**config.mk**
```make
export PLATFORM = ihp-sg13g2
export DESIGN_NAME = tick_color_sequencer
export DESIGN_NICKNAME = d
export VERILOG_FILES = /design/src/rtl/tick_color_sequencer_pkg.sv /design/src/rtl/tick_edge_meter.sv /design/src/rtl/tick_color_sequencer.sv
export SDC_FILE = /design/constraint.sdc
export NUM_CORES = 1
export LEC_CHECK = 0
export ABC_AREA = 1
export BUFFER_PORTS_ARGS = -buffer_cell sg13g2_buf_2
export CORE_AREA = 22 22 202 152
export DETAILED_ROUTE_END_ITERATION = 12
export DIE_AREA = 0 0 224 174
export GPL_TIMING_DRIVEN = 0
export PLACE_DENSITY_LB_ADDON = 0.15
export SKIP_CTS_REPAIR_TIMING = 1
export SLEW_MARGIN = 20
export SYNTH_ARGS = -nofsm -noshare
export SYNTH_HDL_FRONTEND = slang
export SYNTH_HIERARCHICAL = 1
export SYNTH_SLANG_ARGS = --single-unit
```
**constraint.sdc**
```tcl
create_clock -name clk -period 2.6 [get_ports clk]
set_clock_uncertainty 0.1 [all_clocks]
set_input_delay 0 -clock clk [delete_from_list [all_inputs] [get_ports clk]]
set_output_delay 0 -clock clk [all_outputs]
set_load 0.02 [all_outputs]
```
**src/rtl/tick_color_sequencer_pkg.sv**
```systemverilog
// Shared types and constants for the color tick consumer: FSM states,
// default widths and the RGB888 palette lookup.
package tick_pkg;

   localparam int NUM_COLORS_DEF     = 8;
   localparam int COLOR_W_DEF        = 24;
   localparam int CNT_W_DEF          = 26;
   localparam int TIMEOUT_CYCLES_DEF = 40000000;

   typedef enum logic [1:0] {
      IDLE  = 2'd0,
      RUN   = 2'd1,
      STALL = 2'd2
   } state_t;

   // Indices past 7 reuse the base eight colors.
   function automatic logic [23:0] palette(input int unsigned idx);
      case (idx % 8)
         0:       palette = 24'h000000;
         1:       palette = 24'hFF0000;
         2:       palette = 24'hFF8000;
         3:       palette = 24'hFFFF00;
         4:       palette = 24'h00FF00;
         5:       palette = 24'h00FFFF;
         6:       palette = 24'h0000FF;
         default: palette = 24'hFFFFFF;
      endcase
   endfunction

endpackage

```
**src/rtl/tick_edge_meter.sv**
```systemverilog
// Detects toggles of the tick level and measures the toggle-to-toggle spacing.
// timeout_o flags the last counted cycle in RUN without a toggle.
module tick_edge_meter
   import tick_pkg::*;
#(
   parameter int CNT_W          = CNT_W_DEF,
   parameter int TIMEOUT_CYCLES = TIMEOUT_CYCLES_DEF
) (
   input  logic             clk_i,
   input  logic             reset_i,
   input  logic             tick_i,
   input  logic             clear_i,
   input  logic             run_i,
   input  logic             stall_i,
   output logic             edge_o,
   output logic             timeout_o,
   output logic [CNT_W-1:0] half_period_o,
   output logic             period_valid_o
);

   localparam logic [CNT_W-1:0] TO_LAST = CNT_W'(TIMEOUT_CYCLES - 1);

   logic             tick_d_q;
   logic [CNT_W-1:0] cnt_q, cnt_d, cnt_inc;
   logic             armed_q, armed_d;
   logic [CNT_W-1:0] hp_q, hp_d;
   logic             pv_q, pv_d;

   assign edge_o         = tick_i ^ tick_d_q;
   assign cnt_inc        = (cnt_q == '1) ? cnt_q : cnt_q + CNT_W'(1);
   assign timeout_o      = run_i && !edge_o && (cnt_q == TO_LAST);
   assign half_period_o  = hp_q;
   assign period_valid_o = pv_q;

   always_comb begin
      cnt_d   = cnt_q;
      armed_d = armed_q;
      hp_d    = hp_q;
      pv_d    = pv_q;
      if (clear_i) begin
         cnt_d   = '0;
         armed_d = 1'b0;
         pv_d    = 1'b0;
      end else if (run_i) begin
         if (edge_o) begin
            cnt_d   = '0;
            armed_d = 1'b1;
            // cnt_inc is cnt+1 saturated, i.e. cycles since the previous toggle
            if (armed_q) begin
               hp_d = cnt_inc;
               pv_d = 1'b1;
            end
         end else begin
            cnt_d = cnt_inc;
            if (timeout_o) begin
               armed_d = 1'b0;
               pv_d    = 1'b0;
            end
         end
      end else if (stall_i && edge_o) begin
         cnt_d   = '0;
         armed_d = 1'b1;
      end
   end

   always_ff @(posedge clk_i) begin
      if (reset_i) begin
         tick_d_q <= 1'b0;
         cnt_q    <= '0;
         armed_q  <= 1'b0;
         hp_q     <= '0;
         pv_q     <= 1'b0;
      end else begin
         tick_d_q <= tick_i;
         cnt_q    <= cnt_d;
         armed_q  <= armed_d;
         hp_q     <= hp_d;
         pv_q     <= pv_d;
      end
   end

endmodule

```
**src/rtl/tick_color_sequencer.sv**
```systemverilog
// Steps a palette index/RGB register on each tick toggle while running,
// or on a manual step request; tracks IDLE/RUN/STALL of the tick source.
module tick_color_sequencer
   import tick_pkg::*;
#(
   parameter int NUM_COLORS     = NUM_COLORS_DEF,
   parameter int COLOR_W        = COLOR_W_DEF,
   parameter int CNT_W          = CNT_W_DEF,
   parameter int TIMEOUT_CYCLES = TIMEOUT_CYCLES_DEF
) (
   input  logic                          clk,
   input  logic                          reset,
   input  logic                          tick_color,
   input  logic                          enable,
   input  logic                          step_req,
   output logic [$clog2(NUM_COLORS)-1:0] color_idx,
   output logic [COLOR_W-1:0]            color_out,
   output logic                          color_strobe,
   output logic [CNT_W-1:0]              half_period,
   output logic                          period_valid,
   output logic                          stall,
   output state_t                        state_o
);

   localparam int               IDX_W    = $clog2(NUM_COLORS);
   localparam logic [IDX_W-1:0] IDX_LAST = IDX_W'(NUM_COLORS - 1);

   state_t           state_q, state_d;
   logic [IDX_W-1:0] idx_q, idx_d;
   logic [COLOR_W-1:0] color_q, color_d;
   logic             strobe_q;
   logic             tick_edge, timeout;
   logic             clear, run, in_stall, advance;

   tick_edge_meter #(
      .CNT_W         (CNT_W),
      .TIMEOUT_CYCLES(TIMEOUT_CYCLES)
   ) u_meter (
      .clk_i         (clk),
      .reset_i       (reset),
      .tick_i        (tick_color),
      .clear_i       (clear),
      .run_i         (run),
      .stall_i       (in_stall),
      .edge_o        (tick_edge),
      .timeout_o     (timeout),
      .half_period_o (half_period),
      .period_valid_o(period_valid)
   );

   always_ff @(posedge clk) begin
      if (reset) state_q <= IDLE;
      else       state_q <= state_d;
   end

   always_comb begin
      state_d = state_q;
      if (!enable) begin
         state_d = IDLE;
      end else begin
         case (state_q)
            IDLE:    state_d = RUN;
            RUN:     if (timeout) state_d = STALL;
            STALL:   if (tick_edge) state_d = RUN;
            default: state_d = IDLE;
         endcase
      end
   end

   // Toggles only advance the color while running and enabled; the stall
   // recovery toggle deliberately does not.
   always_comb begin
      clear    = !enable || (state_q == IDLE);
      run      = (state_q == RUN);
      in_stall = (state_q == STALL);
      stall    = in_stall;
      advance  = step_req || (run && enable && tick_edge);
   end

   always_comb begin
      idx_d   = idx_q;
      color_d = color_q;
      if (advance) begin
         idx_d   = (idx_q == IDX_LAST) ? '0 : idx_q + IDX_W'(1);
         color_d = COLOR_W'(palette(32'(idx_d)));
      end
   end

   always_ff @(posedge clk) begin
      if (reset) begin
         idx_q    <= '0;
         color_q  <= COLOR_W'(palette(0));
         strobe_q <= 1'b0;
      end else begin
         idx_q    <= idx_d;
         color_q  <= color_d;
         strobe_q <= advance;
      end
   end

   assign color_idx    = idx_q;
   assign color_out    = color_q;
   assign color_strobe = strobe_q;
   assign state_o      = state_q;

endmodule

```
**ihp-sg13g2_excerpts/config.mk**
```make
# Some lines of ihp-sg13g2/config.mk
# The design's config.mk overrides what is set with ?=.
export DONT_USE_CELLS += \
sg13g2_lgcp_1 \
sg13g2_sighold \
sg13g2_slgcp_1 \
sg13g2_dfrbp_2
export CORE_MARGIN ?= 17.5
export PLACE_DENSITY ?= 0.65
export MIN_ROUTING_LAYER    ?= Metal2
export MAX_ROUTING_LAYER    ?= Metal5
```
**ihp-sg13g2_excerpts/tech.lef**
```lef
# Some lines of ihp-sg13g2/lef/sg13g2_tech.lef
LAYER Metal1
  TYPE ROUTING ;
  DIRECTION HORIZONTAL ;
  PITCH 0.42 ;
  WIDTH 0.16 ;
END Metal1
LAYER Metal2
  TYPE ROUTING ;
  DIRECTION VERTICAL ;
  PITCH 0.48 ;
  WIDTH 0.20 ;
END Metal2
LAYER Metal3
  TYPE ROUTING ;
  DIRECTION HORIZONTAL ;
  PITCH 0.42 ;
  WIDTH 0.20 ;
END Metal3
LAYER Metal4
  TYPE ROUTING ;
  DIRECTION VERTICAL ;
  PITCH 0.48 ;
  WIDTH 0.20 ;
END Metal4
LAYER Metal5
  TYPE ROUTING ;
  DIRECTION HORIZONTAL ;
  PITCH 0.42 ;
  WIDTH 0.20 ;
END Metal5
# Some lines of ihp-sg13g2/lef/sg13g2_stdcell.lef
SITE CoreSite
  CLASS CORE ;
  SIZE 0.48 BY 3.78 ;
END CoreSite
```
**ihp-sg13g2_excerpts/setRC.tcl**
```tcl
# Some lines of ihp-sg13g2/setRC.tcl
# Resistance in kohm and capacitance in pF, per um of wire. Final timing uses extracted values instead.
set_layer_rc -layer Metal2 -resistance 2.53519E-03 -capacitance 1.69121E-04
set_layer_rc -layer Metal3 -resistance 1.54329E-03 -capacitance 1.82832E-04
set_layer_rc -layer Metal4 -resistance 6.31424E-04 -capacitance 1.66454E-04
set_layer_rc -layer Metal5 -resistance 6.84051E-04 -capacitance 8.57431E-05
set_wire_rc -signal -resistance 2.07259E-03 -capacitance 1.73072E-04
set_wire_rc -clock -resistance 2.48603E-03 -capacitance 1.44812E-04
```
**ihp-sg13g2_excerpts/cells.lib**
```liberty
/* An excerpt, not the whole library; the values are those that the flow read. It holds, for a
   selection of cell families, the type with the most instances after synthesis (run 1). Some cells
   of the worst setup path after synthesis (run 1) are included. Delay tables are given for some
   arcs of that path, cut to the rows and columns near its slews and loads. The other tables are
   samples, cut to their first index points. Other cells, attributes and tables are omitted. */
/* ihp-sg13g2/lib/sg13g2_stdcell_typ_1p20V_25C.lib */
library (sg13g2_stdcell_typ_1p20V_25C) {
  delay_model : table_lookup;
  capacitive_load_unit (1,pf);
  leakage_power_unit : "1pW";
  time_unit : "1ns";
  voltage_unit : "1V";
  input_threshold_pct_fall : 50;
  input_threshold_pct_rise : 50;
  nom_temperature : 25;
  nom_voltage : 1.2;
  output_threshold_pct_fall : 50;
  output_threshold_pct_rise : 50;
  slew_lower_threshold_pct_fall : 20;
  slew_lower_threshold_pct_rise : 20;
  slew_upper_threshold_pct_fall : 80;
  slew_upper_threshold_pct_rise : 80;
  operating_conditions (sg13g2_stdcell_typ_1p20V_25C) {
    process : 1;
    temperature : 25;
    voltage : 1.2;
  }
  power_lut_template (POWER_7x7ds1) {
    variable_1 : input_transition_time;
    variable_2 : total_output_net_capacitance;
  }
  lu_table_template (TIMING_DELAY_7x7ds1) {
    variable_1 : input_net_transition;
    variable_2 : total_output_net_capacitance;
  }
  power_lut_template (passive_POWER_7x1ds1) {
    variable_1 : input_transition_time;
  }
  cell (sg13g2_a21oi_2) {
    area : 14.5152;
    pin (Y) {
      direction : "output";
      function : "!((A1*A2)+B1)";
      max_capacitance : 0.6;
      timing () {
        related_pin : "A1";
        timing_sense : negative_unate;
        timing_type : combinational;
        cell_rise (TIMING_DELAY_7x7ds1) {
          index_1 ("0.0186, 0.0966");
          index_2 ("0.001, 0.0468");
          values ( \
            "0.0426892, 0.17852", \
            "0.0672979, 0.210893" \
          );
        }
      }
    }
    pin (A1) {
      direction : "input";
      capacitance : 0.00581304;
    }
    pin (A2) {
      direction : "input";
      capacitance : 0.00608028;
    }
    pin (B1) {
      direction : "input";
      capacitance : 0.00564011;
    }
  }
  cell (sg13g2_buf_16) {
    area : 45.36;
    pin (X) {
      direction : "output";
      function : "A";
      max_capacitance : 4.8;
      timing () {
        related_pin : "A";
        timing_sense : positive_unate;
        timing_type : combinational;
        cell_fall (TIMING_DELAY_7x7ds1) {
          index_1 ("0.0186, 0.0966, 0.174");
          index_2 ("0.001, 0.3744, 0.624");
          values ( \
            "0.0631229, 0.12956, 0.165312", \
            "0.100157, 0.167888, 0.203552", \
            "0.124746, 0.194519, 0.230303" \
          );
        }
      }
    }
    pin (A) {
      direction : "input";
      capacitance : 0.0170499;
    }
  }
  cell (sg13g2_dfrbpq_1) {
    area : 48.9888;
    cell_leakage_power : 510.516;
    pin (Q) {
      direction : "output";
      function : "IQ";
      max_capacitance : 0.3;
      timing () {
        related_pin : "CLK";
        timing_sense : non_unate;
        timing_type : rising_edge;
        cell_rise (TIMING_DELAY_7x7ds1) {
          index_1 ("0.0186, 0.0966, 0.174");
          index_2 ("0.001, 0.0234");
          values ( \
            "0.156312, 0.221556", \
            "0.193883, 0.259702", \
            "0.219552, 0.28525" \
          );
        }
      }
    }
    pin (CLK) {
      direction : "input";
      capacitance : 0.00276968;
      internal_power () {
        rise_power (passive_POWER_7x1ds1) {
          index_1 ("0.0186, 0.0966, 0.174");
          values ( \
            "0.0110468, 0.0106605, 0.0106869" \
          );
        }
      }
    }
    pin (D) {
      direction : "input";
      capacitance : 0.00141962;
    }
    pin (RESET_B) {
      direction : "input";
      capacitance : 0.00508666;
    }
    ff (IQ,IQN) {
      clear : "RESET_B'";
      clocked_on : "CLK";
      next_state : "D";
    }
  }
  cell (sg13g2_nand2_1) {
    area : 7.2576;
    cell_leakage_power : 81.2456;
    pin (Y) {
      direction : "output";
      function : "!(A*B)";
      max_capacitance : 0.3;
      internal_power () {
        related_pin : "B";
        rise_power (POWER_7x7ds1) {
          index_1 ("0.0186, 0.0966");
          index_2 ("0.001, 0.0234");
          values ( \
            "0.00191815, 0.00206323", \
            "0.00176814, 0.00192937" \
          );
        }
      }
    }
    pin (A) {
      direction : "input";
      capacitance : 0.00288593;
    }
    pin (B) {
      direction : "input";
      capacitance : 0.00297812;
    }
  }
  cell (sg13g2_nand2_2) {
    area : 10.8864;
    pin (Y) {
      direction : "output";
      function : "!(A*B)";
      max_capacitance : 0.6;
      timing () {
        related_pin : "A";
        timing_sense : negative_unate;
        timing_type : combinational;
        cell_rise (TIMING_DELAY_7x7ds1) {
          index_1 ("0.0186, 0.0966");
          index_2 ("0.001, 0.0468");
          values ( \
            "0.0204448, 0.0866931", \
            "0.0389719, 0.129352" \
          );
        }
      }
    }
    pin (A) {
      direction : "input";
      capacitance : 0.00559162;
    }
    pin (B) {
      direction : "input";
      capacitance : 0.00571313;
    }
  }
  cell (sg13g2_nand4_1) {
    area : 10.8864;
    pin (Y) {
      direction : "output";
      function : "!(A*B*C*D)";
      max_capacitance : 0.3;
      timing () {
        related_pin : "A";
        timing_sense : negative_unate;
        timing_type : combinational;
        cell_fall (TIMING_DELAY_7x7ds1) {
          index_1 ("0.0966, 0.174, 0.3294");
          index_2 ("0.001, 0.0234");
          values ( \
            "0.0832838, 0.269501", \
            "0.101703, 0.302745", \
            "0.128065, 0.362824" \
          );
        }
      }
    }
    pin (A) {
      direction : "input";
      capacitance : 0.00287103;
    }
    pin (B) {
      direction : "input";
      capacitance : 0.00301034;
    }
    pin (C) {
      direction : "input";
      capacitance : 0.00302907;
    }
    pin (D) {
      direction : "input";
      capacitance : 0.00299934;
    }
  }
  cell (sg13g2_nor2_1) {
    area : 7.2576;
    cell_leakage_power : 82.9235;
    pin (Y) {
      direction : "output";
      function : "!(A+B)";
      max_capacitance : 0.3;
    }
    pin (A) {
      direction : "input";
      capacitance : 0.00304068;
    }
    pin (B) {
      direction : "input";
      capacitance : 0.00291906;
    }
  }
  cell (sg13g2_nor3_2) {
    area : 16.3296;
    pin (Y) {
      direction : "output";
      function : "!(A+B+C)";
      max_capacitance : 0.6;
      timing () {
        related_pin : "C";
        timing_sense : negative_unate;
        timing_type : combinational;
        cell_rise (TIMING_DELAY_7x7ds1) {
          index_1 ("0.0966, 0.174, 0.3294");
          index_2 ("0.001, 0.0468");
          values ( \
            "0.0695274, 0.282839", \
            "0.0837911, 0.313448", \
            "0.103388, 0.372808" \
          );
        }
      }
    }
    pin (A) {
      direction : "input";
      capacitance : 0.00575969;
    }
    pin (B) {
      direction : "input";
      capacitance : 0.0057518;
    }
    pin (C) {
      direction : "input";
      capacitance : 0.00557185;
    }
  }
}
```
==> Word level (Yosys, flattened, before mapping) <==
Cells that the tools add are included.
{ "classes": {"n_addsub": 2, "multipliers": 0, "div": 0, "order_cmp": 0, "n_eq_ne": 15, "n_shift": 0, "mux": 15, "bitwise": 3, "n_reduce_logical": 19} }
{ "ops": {"columns": ["cell", "count"], "rows": [
  ["24-bit case mux with 7 select lines", 1],
  ["26-bit 2-to-1 mux", 4],
  ["26-bit equality test (second input constant)", 2],
  ["32-bit zero test", 1],
  ["26-bit by 1-bit adder with 26-bit output (second input constant)", 1],
  ["3-bit equality test (second input constant)", 4],
  ["3-bit by 2-bit equality test with 1-bit output (second input constant)", 2],
  ["1-bit 2-to-1 mux", 6],
  ["2-bit case mux with 3 select lines", 1],
  ["1-bit logical AND", 5],
  ["2-bit 2-to-1 mux", 2],
  ["2-bit != test (second input constant)", 2],
  ["2-bit AND reduction", 2],
  ["4-bit AND reduction", 1],
  ["2-bit nonzero test", 2],
  ["2-bit OR reduction", 2],
  ["3-bit by 1-bit adder with 3-bit output (second input constant)", 1],
  ["3-bit by 1-bit equality test with 1-bit output (second input constant)", 1],
  ["3-bit 2-to-1 mux", 1],
  ["3-bit != test (second input constant)", 1],
  ["3-bit AND reduction", 1],
  ["2-bit by 1-bit equality test with 1-bit output (second input constant)", 1],
  ["2-bit equality test (second input constant)", 1],
  ["1-bit zero test", 2],
  ["other kinds (5)", 7]
]} }
{ "totals": {"ff_bits": 85, "latchBits": 0, "ramBits": 0, "romBits": 0, "input_bits": 5, "wordCells": 63, "mem_count": 0} }

==> Longest topological paths before layout <==
Gate-level depths: netlist (run 1).
{ "depth": {"ltp_word": 7, "mapped_depth": 14, "ltp_nobuf": 14} }

==> Cells and area by module <==
Netlist (run 1), hierarchy kept.
{ "by_module_without_submodules": {"columns": ["mod", "n_inst", "cells_per_inst", "area_each_um2"], "rows": [
  ["tick_edge_meter", 1, 364, 5563.0],
  ["tick_color_sequencer", 1, 94, 1152.1]
]} }

==> Worst setup path before layout (run 1) <==
OpenSTA, ideal clock, no wires.
{ "synth_timing": {"path_type": "flip-flop to flip-flop", "start": "reg u_meter.cnt_q[0]", "end": "reg u_meter.cnt_q[8]", "setup_ns": 0.128, "arrival_time_ns": 1.971, "required_time_ns": 2.372, "slack_ns": 0.402, "stages_incl_launch_ff": 15, "synth_period_minus_slack_ns": 2.198, "cell_sequence": "dfrbpq_1 nand3_1 nor3_2 nand4_1 nor3_2 nand4_1 nor3_2 nand4_1 nor3_2 nand4_1 buf_4 buf_16 nand2_2 nand2_2 a21oi_2"} }
{ "synth_via": {"elab_chain_cells": 4, "elab_cells_between_ends": 5, "cone_classes": "1 x add/sub; 1 x eq/ne; 3 x mux"} }
{ "synth_rtl": {"columns": ["element", "line_no", "source"], "rows": [
  ["start: declaration", "tick_edge_meter.sv:24", "logic [CNT_W-1:0] cnt_q, cnt_d, cnt_inc;"],
  ["start signal: assignment", "tick_edge_meter.sv:75", "cnt_q <= cnt_d;"],
  ["26-bit by 1-bit adder with 26-bit output or 26-bit equality test (tied branches)", "tick_edge_meter.sv:30", "assign cnt_inc = (cnt_q == '1) ? cnt_q : cnt_q + CNT_W'(1);"],
  ["26-bit 2-to-1 mux *", "tick_edge_meter.sv:30", null],
  ["26-bit 2-to-1 mux *", "tick_edge_meter.sv:45", "if (edge_o) begin"],
  ["26-bit 2-to-1 mux *", "tick_edge_meter.sv:44", "end else if (run_i) begin"]
]} }
Every way passes the cells marked *; elsewhere a longest branch is shown, timed or not.
A chain may end at the register's enable or synchronous reset.

==> Worst setup path after layout (run 1) <==
{ "layout_timing": {"start": "reg u_meter.cnt_q[0]", "end": "reg u_meter.cnt_q[19]"} }
Same word-level chain as after synthesis.

==> The excerpt's cells in the synthesized netlist (run 1) <==
{ "synth_cell_usage": {"columns": ["cell", "count", "total_area_um2"], "rows": [
  ["nand2_1", 79, 573.4],
  ["nor2_1", 68, 493.5],
  ["dfrbpq_1", 65, 3184.3],
  ["nand2_2", 42, 457.2],
  ["a21oi_2", 21, 304.8],
  ["nand4_1", 10, 108.9],
  ["nor3_2", 4, 65.3],
  ["buf_16", 2, 90.7],
  ["other types (18)", 167, 1437.0],
  ["all cells", 458, 6715.1]
]} }

==> Cell delays on the worst setup path before layout (run 1) <==
OpenSTA, ideal clock, no wires.
{ "synth_launch": {"path_type": "flip-flop to flip-flop", "launch_clk_at_ns": 0.0000} }
{ "synth_path_arcs": {"columns": ["cell", "arc", "edges", "input_slew_ns", "fanout", "load_pF", "arc_delay_ns", "t_out_ns"], "rows": [
  ["dfrbpq_1", "CLK->Q", "rise->rise", 0.0000, 5, 0.0206, 0.2042, 0.2042],
  ["nand3_1", "A->Y", "rise->fall", 0.0922, 3, 0.0133, 0.1489, 0.3530],
  ["nor3_2", "C->Y", "fall->rise", 0.1389, 3, 0.0109, 0.1255, 0.4786],
  ["nand4_1", "A->Y", "rise->fall", 0.1200, 4, 0.0161, 0.2178, 0.6964],
  ["nor3_2", "C->Y", "fall->rise", 0.2157, 3, 0.0109, 0.1412, 0.8376],
  ["nand4_1", "A->Y", "rise->fall", 0.1306, 4, 0.0162, 0.2219, 1.0595],
  ["nor3_2", "C->Y", "fall->rise", 0.2173, 2, 0.0080, 0.1261, 1.1856],
  ["nand4_1", "A->Y", "rise->fall", 0.1142, 3, 0.0133, 0.1918, 1.3774],
  ["nor3_2", "C->Y", "fall->rise", 0.1872, 3, 0.0109, 0.1360, 1.5134],
  ["nand4_1", "A->Y", "rise->fall", 0.1267, 1, 0.0036, 0.1123, 1.6257],
  ["buf_4", "A->X", "fall->fall", 0.0929, 6, 0.0449, 0.1290, 1.7547],
  ["buf_16", "A->X", "fall->fall", 0.0501, 10, 0.0550, 0.0877, 1.8424],
  ["nand2_2", "A->Y", "fall->rise", 0.0272, 2, 0.0087, 0.0340, 1.8765],
  ["nand2_2", "A->Y", "rise->fall", 0.0396, 1, 0.0059, 0.0447, 1.9212],
  ["a21oi_2", "A1->Y", "fall->rise", 0.0361, 1, 0.0014, 0.0494, 1.9706]
]} }
{ "synth_capture": {"arrival_time_ns": 1.9706, "required_time_ns": 2.3722, "slack_ns": 0.4016} }

==> results of run 1 <==
## sequential cells by signal, indices dropped and copies added (netlist names)
| signal | cells |
|---|---|
| color_idx | 3 |
| color_out | 4 |
| color_strobe | 1 |
| state_o | 2 |
| u_meter/armed_q | 1 |
| u_meter/cnt_q | 26 |
| u_meter/half_period_o | 26 |
| u_meter/period_valid_o | 1 |
| u_meter/tick_d_q | 1 |
## worst paths after layout
path	cells past startpoint	slack [ns]	endpoint
setup / recovery	18	0.20	u_meter/cnt_q[19]
hold / removal	4	0.01	u_meter/armed_q
setup reg to reg	18	0.20	u_meter/cnt_q[19]
hold reg to reg	2	0.21	u_meter/armed_q
## layer usage
metal / track usage / up-vias
Metal5: 0 / -
Metal2: 0.107 / 1398
Metal3: 0.0934 / 21
Metal4: 0 / 0
Metal1: - / 1806
## through the flow
stage	setup slack [ns]	util	TNS, ns	instances	power [µW]
floorplan	0.402	-	0	521	1470
global placement	-0.0660	0.335	-1.98	583	1520
detailed placement	-0.354	0.341	-10.73	602	1520
CTS	-0.375	0.377	-11.58	634	2880
global route	-0.0403	0.388	-0.101	655	2940
finish	0.195	0.388	0	655	2850
## critical path, delay by kind of cell, from the launching register on
family / cells / cell delay, ns
buffers and inverters: 6 / 0.64
AOI/OAI and AO/OA: 1 / 0.06
DFF: 1 / 0.20
and+or+nand+nor: 11 / 1.25
## layout by cell type, fill, tap and decap left out, types with 6 or more instances in the layout
| cell type | synthesis | routed |
|---|---|---|
| a21oi_1 | 10 | 10 |
| a21oi_2 | 21 | 21 |
| buf_1 | 29 | 59 |
| buf_16 | 2 | 18 |
| buf_2 | 2 | 67 |
| dfrbpq_1 | 65 | 62 |
| inv_1 | 38 | 53 |
| nand2_1 | 79 | 79 |
| nand2_2 | 42 | 42 |
| nand3_1 | 11 | 11 |
| nand4_1 | 10 | 10 |
| nor2_1 | 68 | 68 |
| nor2b_1 | 8 | 8 |
| nor3_2 | 4 | 6 |
| o21ai_1 | 30 | 30 |
| tiehi | 2 | 65 |
| xnor2_1 | 16 | 16 |
## where the power goes
part / total (µW) / internal (µW) / switching [µW]
clock: 1330 / 937 / 395
sequential: 1380 / 1370 / 7.17
combinational: 141 / 52.2 / 89.2
## cell type report
cell class	count	area share
Clock inverter	15	0.00913
Tie cell	65	0.0528
Sequential cell	65	0.357
Buffer	36	0.0406
Multi-Input combinational cell	315	0.329
Clock buffer	17	0.0838
Inverter	40	0.0252
Timing Repair Buffer	102	0.103
## cell families after synthesis
| logic type | after synthesis |
|---|---|
| DFF | 65 |
| other | 2 |
| buffers and inverters | 76 |
| AOI/OAI and AO/OA | 62 |
| and+or+nand+nor | 236 |
| xor gates and xnor gates | 17 |
==> flow_summary.toml, run 1 <==
[outcome]
outcome = "finished with violations"
failed_checks = "max-fanout violations"

[critical_path]
worst_setup_path_start_kind = "flip-flop"
criticalPathCategory = "reg -> reg"
crit_path_start = "u_meter/cnt_q[0]"
critical_path_required_ns = 2.66
timing.critical_path.arrival_ns = 2.47
slowest_delay_ns = 0.20
worstReg2RegStart = "u_meter/cnt_q[0]"
timing.critical_path.fanout_max = 8
cp_cell_instances = "nand3_1, nor3_2, nand4_1, buf_2, nor3_2, nand4_1, buf_2, nor3_2, nand4_1, buf_2, nor3_2, nand4_1, buf_4, buf_16, buf_4, nand2_2, nand2_2, a21oi_2"
end_kind = "flip-flop"
crit_slowest_cell = "dfrbpq_2"

[synthesis]
synth_compound_gate_area_share = 0.101
synth_sequential_area_ratio = 0.474
syn_inst = 458
synth_flop_cell = "dfrbpq_1"
synth_cell_type_count = 26
post_synth_xor_area_fraction = 0.0367
synth_area_per_cell_um2 = 14.7
post-synth-top-area-fraction = 0.474
muxShareOfSynthArea = 0
simple_gate_fraction_of_synth_area = 0.298
synth_area_leader_cell = "dfrbpq_1"
ys_top_cells_by_count = "79 x nand2_1, 68 x nor2_1, 65 x dfrbpq_1, 42 x nand2_2, 38 x inv_1"
synth_comb_area_leader = "simple AND/OR/NAND/NOR gates"
largest_cells_by_area_after_synthesis = "dfrbpq_1 47%, nand2_1 8.5%, nor2_1 7.3%"
total_of_flip_flops_plus_latches_after_synthesis = 65
synthesis.yosys.warnings = 4
synthMostInstantiatedCell = "nand2_1"
syn-cell-area_um2 = 6720

[finish]
layout-drive-gt1-share = 0.255
final_nets = 647
final_area_um2 = 8940
area_overhead_vs_synth_pct = 33.2
fillCellCount = 1501
antenna_cells_inserted = 0
multi_input_area_um2 = 2940
register_area_um2 = 3190

[run]
maxCapViolCount = 0

[global_route]
grt_antenna_before_repair = 0
grt.overflow.total = 0
grt_pass1_vias = 3409
grt_pass1_wl_um = 22000
grtUsageTotal = 0.0498
maximum_number_of_pins_on_one_net_before_global_route_repair = 17

[sta]
final-setup-viol-count = 0
finalCritPeriodShare = 0.925
worst_pin_slew_ns = 0.274
max_fanout_violation_count = 1
slew_headroom = 0.891
hold_viol_final = 0
fmax_mhz = 416
final_max_slew_viol_count = 0
period_needed_ns = 2.40
hold_slack_ns = 0.0100

[worst_hold_path]
min_path_type = "in -> reg"
hold_path_startpoint = "tick_color"

[routing]
totalWireLength_um = 14300
detailroute.via_count = 3225
detail_route.vias_per_cell = 4.92
detail_route.wl_per_cell_um = 21.8
top_signal_layer_used = "Metal4"
detail-route-antenna-nets = 0
detail_route.first_pass.iterations = 4
wirelength_metal2_um = 6860
metal3RoutedLength_um = 7300
remaining_drc_errors = 0
initialDrtViolationCount = 147
route.metal4.wl_um = 115

[clocking]
number_of_clock_sinks_seen_by_cts = 65
ctsRootBufferMaster = "buf_8"
ctsHtreeMaxLevel = 4
clock_path_buffers = 2
cts_made_buffers = 17
clock_slew_seen_by_the_registers_of_the_worst_setup_and_hold_paths_ns = 0.03
tritoncts = "done"
clkLatencyLatePin_ns = 0.30

[die]
initial_core_util = 0.291
io_pins = 63
rows = 34
die_w_um = 224
die-height_um = 174
core_area_um2 = 23100
tapcell.inserted = 0
design.die.area_um2 = 39000

[placed_design]
globalplace.congestion = 0.552
dpl.hpwl_um = 11100
number_of_buffer_cells_added_on_primary_ports = 62
place_area_um2 = 7870

[power_and_ir_drop]
p_per_area_nw_per_um2 = 319
vdd.ir_drop.worst_mv = 9.41
leakagePower_uw = 0.927
Power figures use the tool's default switching activity.
==> run 2: changes to the inputs <==
CTS_BUF_LIST = sg13g2_buf_2 sg13g2_buf_4 sg13g2_buf_8   (was default)
RECOVER_POWER = 100   (was default)
REMOVE_ABC_BUFFERS = 1   (was default)
==> flow_summary.toml, run 2 (synthesis gave the netlist of run 1 again) <==
[routing]
route.metal4.wl_um = 171
metal3RoutedLength_um = 6710
remaining_drc_errors = 0
detail-route-antenna-nets = 0
detail_route.vias_per_cell = 4.97
wirelength_metal2_um = 6980
detail_route.wl_per_cell_um = 21.8
detailroute.via_count = 3164
initialDrtViolationCount = 120
detail_route.first_pass.iterations = 4
totalWireLength_um = 13900

[worst_hold_path]
min_path_type = "reg -> reg"

[critical_path]
crit_slowest_cell = "dfrbpq_2"
timing.critical_path.arrival_ns = 2.45
critical_path_required_ns = 2.60
worst_setup_path_start_kind = "flip-flop"
cp_cell_instances = "nand3_1, nor3_2, nand4_1, buf_2, nor3_2, nand4_1, buf_4, nor3_2, nand4_1, nor3_2, nand4_1, buf_4, buf_4, nand2_2, nand2_1, a21oi_1"
critical_path.n_buffers_inverters = 4
critical_path.top_delay_family = "simple AND/OR/NAND/NOR gates"
slowest_delay_ns = 0.21
criticalPathCategory = "reg -> reg"
end_kind = "flip-flop"
timing.critical_path.fanout_max = 8

[finish]
layout.cells.most_common_list = "103 x buf_1, 80 x nand2_1, 69 x nor2_1, 65 x tiehi, 63 x dfrbpq_1"
area_overhead_vs_synth_pct = 22.9
layout-drive-gt1-share = 0.156
layout.cells.most_common = "buf_1"
layoutNonFillerInstCount = 636
fillCellCount = 1573
final_nets = 628
postLayoutCoreUtil = 0.358
antenna_cells_inserted = 0

[power_and_ir_drop]
leakagePower_uw = 0.945
vdd.ir_drop.worst_mv = 8.13
p_per_area_nw_per_um2 = 278

[global_route]
grtUsageTotal = 0.0482
maximum_number_of_pins_on_one_net_before_global_route_repair = 17
grt_pass1_wl_um = 21300
grt_pass1_vias = 3361
grt_antenna_before_repair = 0
grt.overflow.total = 0

[sta]
final_max_slew_viol_count = 0
final-setup-viol-count = 0
worst_pin_slew_ns = 0.290
slew_headroom = 0.884
final_critical_path_setup_slack_ns = 0.143
hold_viol_final = 0
fmax_mhz = 407
fin_setup_tns_ns = 0
finalCritPeriodShare = 0.945
hold_slack_ns = 0.204
period_needed_ns = 2.46
max_fanout_violation_count = 1

[clocking]
cts_made_buffers = 17
ctsHtreeMaxLevel = 4
ctsRootBufferMaster = "buf_8"
number_of_clock_sinks_seen_by_cts = 65
clock_slew_seen_by_the_registers_of_the_worst_setup_and_hold_paths_ns = 0.03
tritoncts = "done"
clkLatencyLatePin_ns = 0.23
clock_path_buffers = 2

[outcome]
outcome = "finished with violations"
failed_checks = "max-fanout violations"

[placed_design]
globalplace.congestion = 0.500
dpl.hpwl_um = 10700
worst_slack_at_placement_ns = -0.331
dpl.cell_count = 583
number_of_buffer_cells_added_on_primary_ports = 62

[die]
io_pins = 63
die_w_um = 224
design.die.area_um2 = 39000
core_area_um2 = 23100
initial_core_util = 0.291
rows = 34
die-height_um = 174
tapcell.inserted = 0

[run]
maxCapViolCount = 0
[run 2: cell types whose count changed in the layout (fill, tap and decap cells not counted), moves of 16 or more]
cell	before	now
buf_8	1	17
buf_16	18	0
buf_2	67	6
buf_1	59	103
[run 2: final timing paths]
path | startpoint | end | slack, ns | cells past startpoint
max | u_meter/cnt_q[0] | u_meter/cnt_q[23] | 0.14 | 16
min reg2reg | u_meter/period_valid_o | u_meter/period_valid_o | 0.20 | 2
max reg2reg | u_meter/cnt_q[0] | u_meter/cnt_q[23] | 0.14 | 16
min | u_meter/period_valid_o | u_meter/period_valid_o | 0.20 | 2
[run 2: layer usage]
metal	up-vias	part of all wire	global-route usage
Metal5	-	0	0
Metal4	0	0.012	0
Metal3	27	0.48	0.0868
Metal2	1378	0.50	0.108
Metal1	1759	-	-
[run 2: area by class of cell]
type / count / area (µm²) / area share
timing repair buffer: 119 / 958 / 0.116
clock buffer: 17 / 401 / 0.0486
multi-input combinational: 315 / 2930 / 0.355
clock inverter: 15 / 81.6 / 0.00989
tie: 65 / 472 / 0.0571
sequential: 65 / 3190 / 0.386
inverter: 40 / 225 / 0.0273
[run 2: through the flow]
stage / cell area [µm²] / power (µW)
6_report: 8260 / 2300
5_1_grt: 8260 / 2390
4_1_cts: 8120 / 2340
3_5_place_dp: 7630 / 1510
3_3_place_gp: 7370 / 1510
2_1_floorplan: 6810 / 1460
[run 2: where the power goes]
group / internal (µW) / total (µW) / switching, µW
combinational: 37.4 / 121 / 83.6
clock: 492 / 804 / 311
sequential: 1370 / 1370 / 6.54
[run 2: worst register-to-register path, stage by stage, from the launching register on]
cell and delay, ns:
dfrbpq_2 0.21, nand3_1 0.16, nor3_2 0.14, nand4_1 0.13, buf_2 0.12, nor3_2 0.14
nand4_1 0.15, buf_4 0.12, nor3_2 0.09, nand4_1 0.20, nor3_2 0.20, nand4_1 0.14
buf_4 0.12, buf_4 0.11, nand2_2 0.06, nand2_1 0.06, a21oi_1 0.07
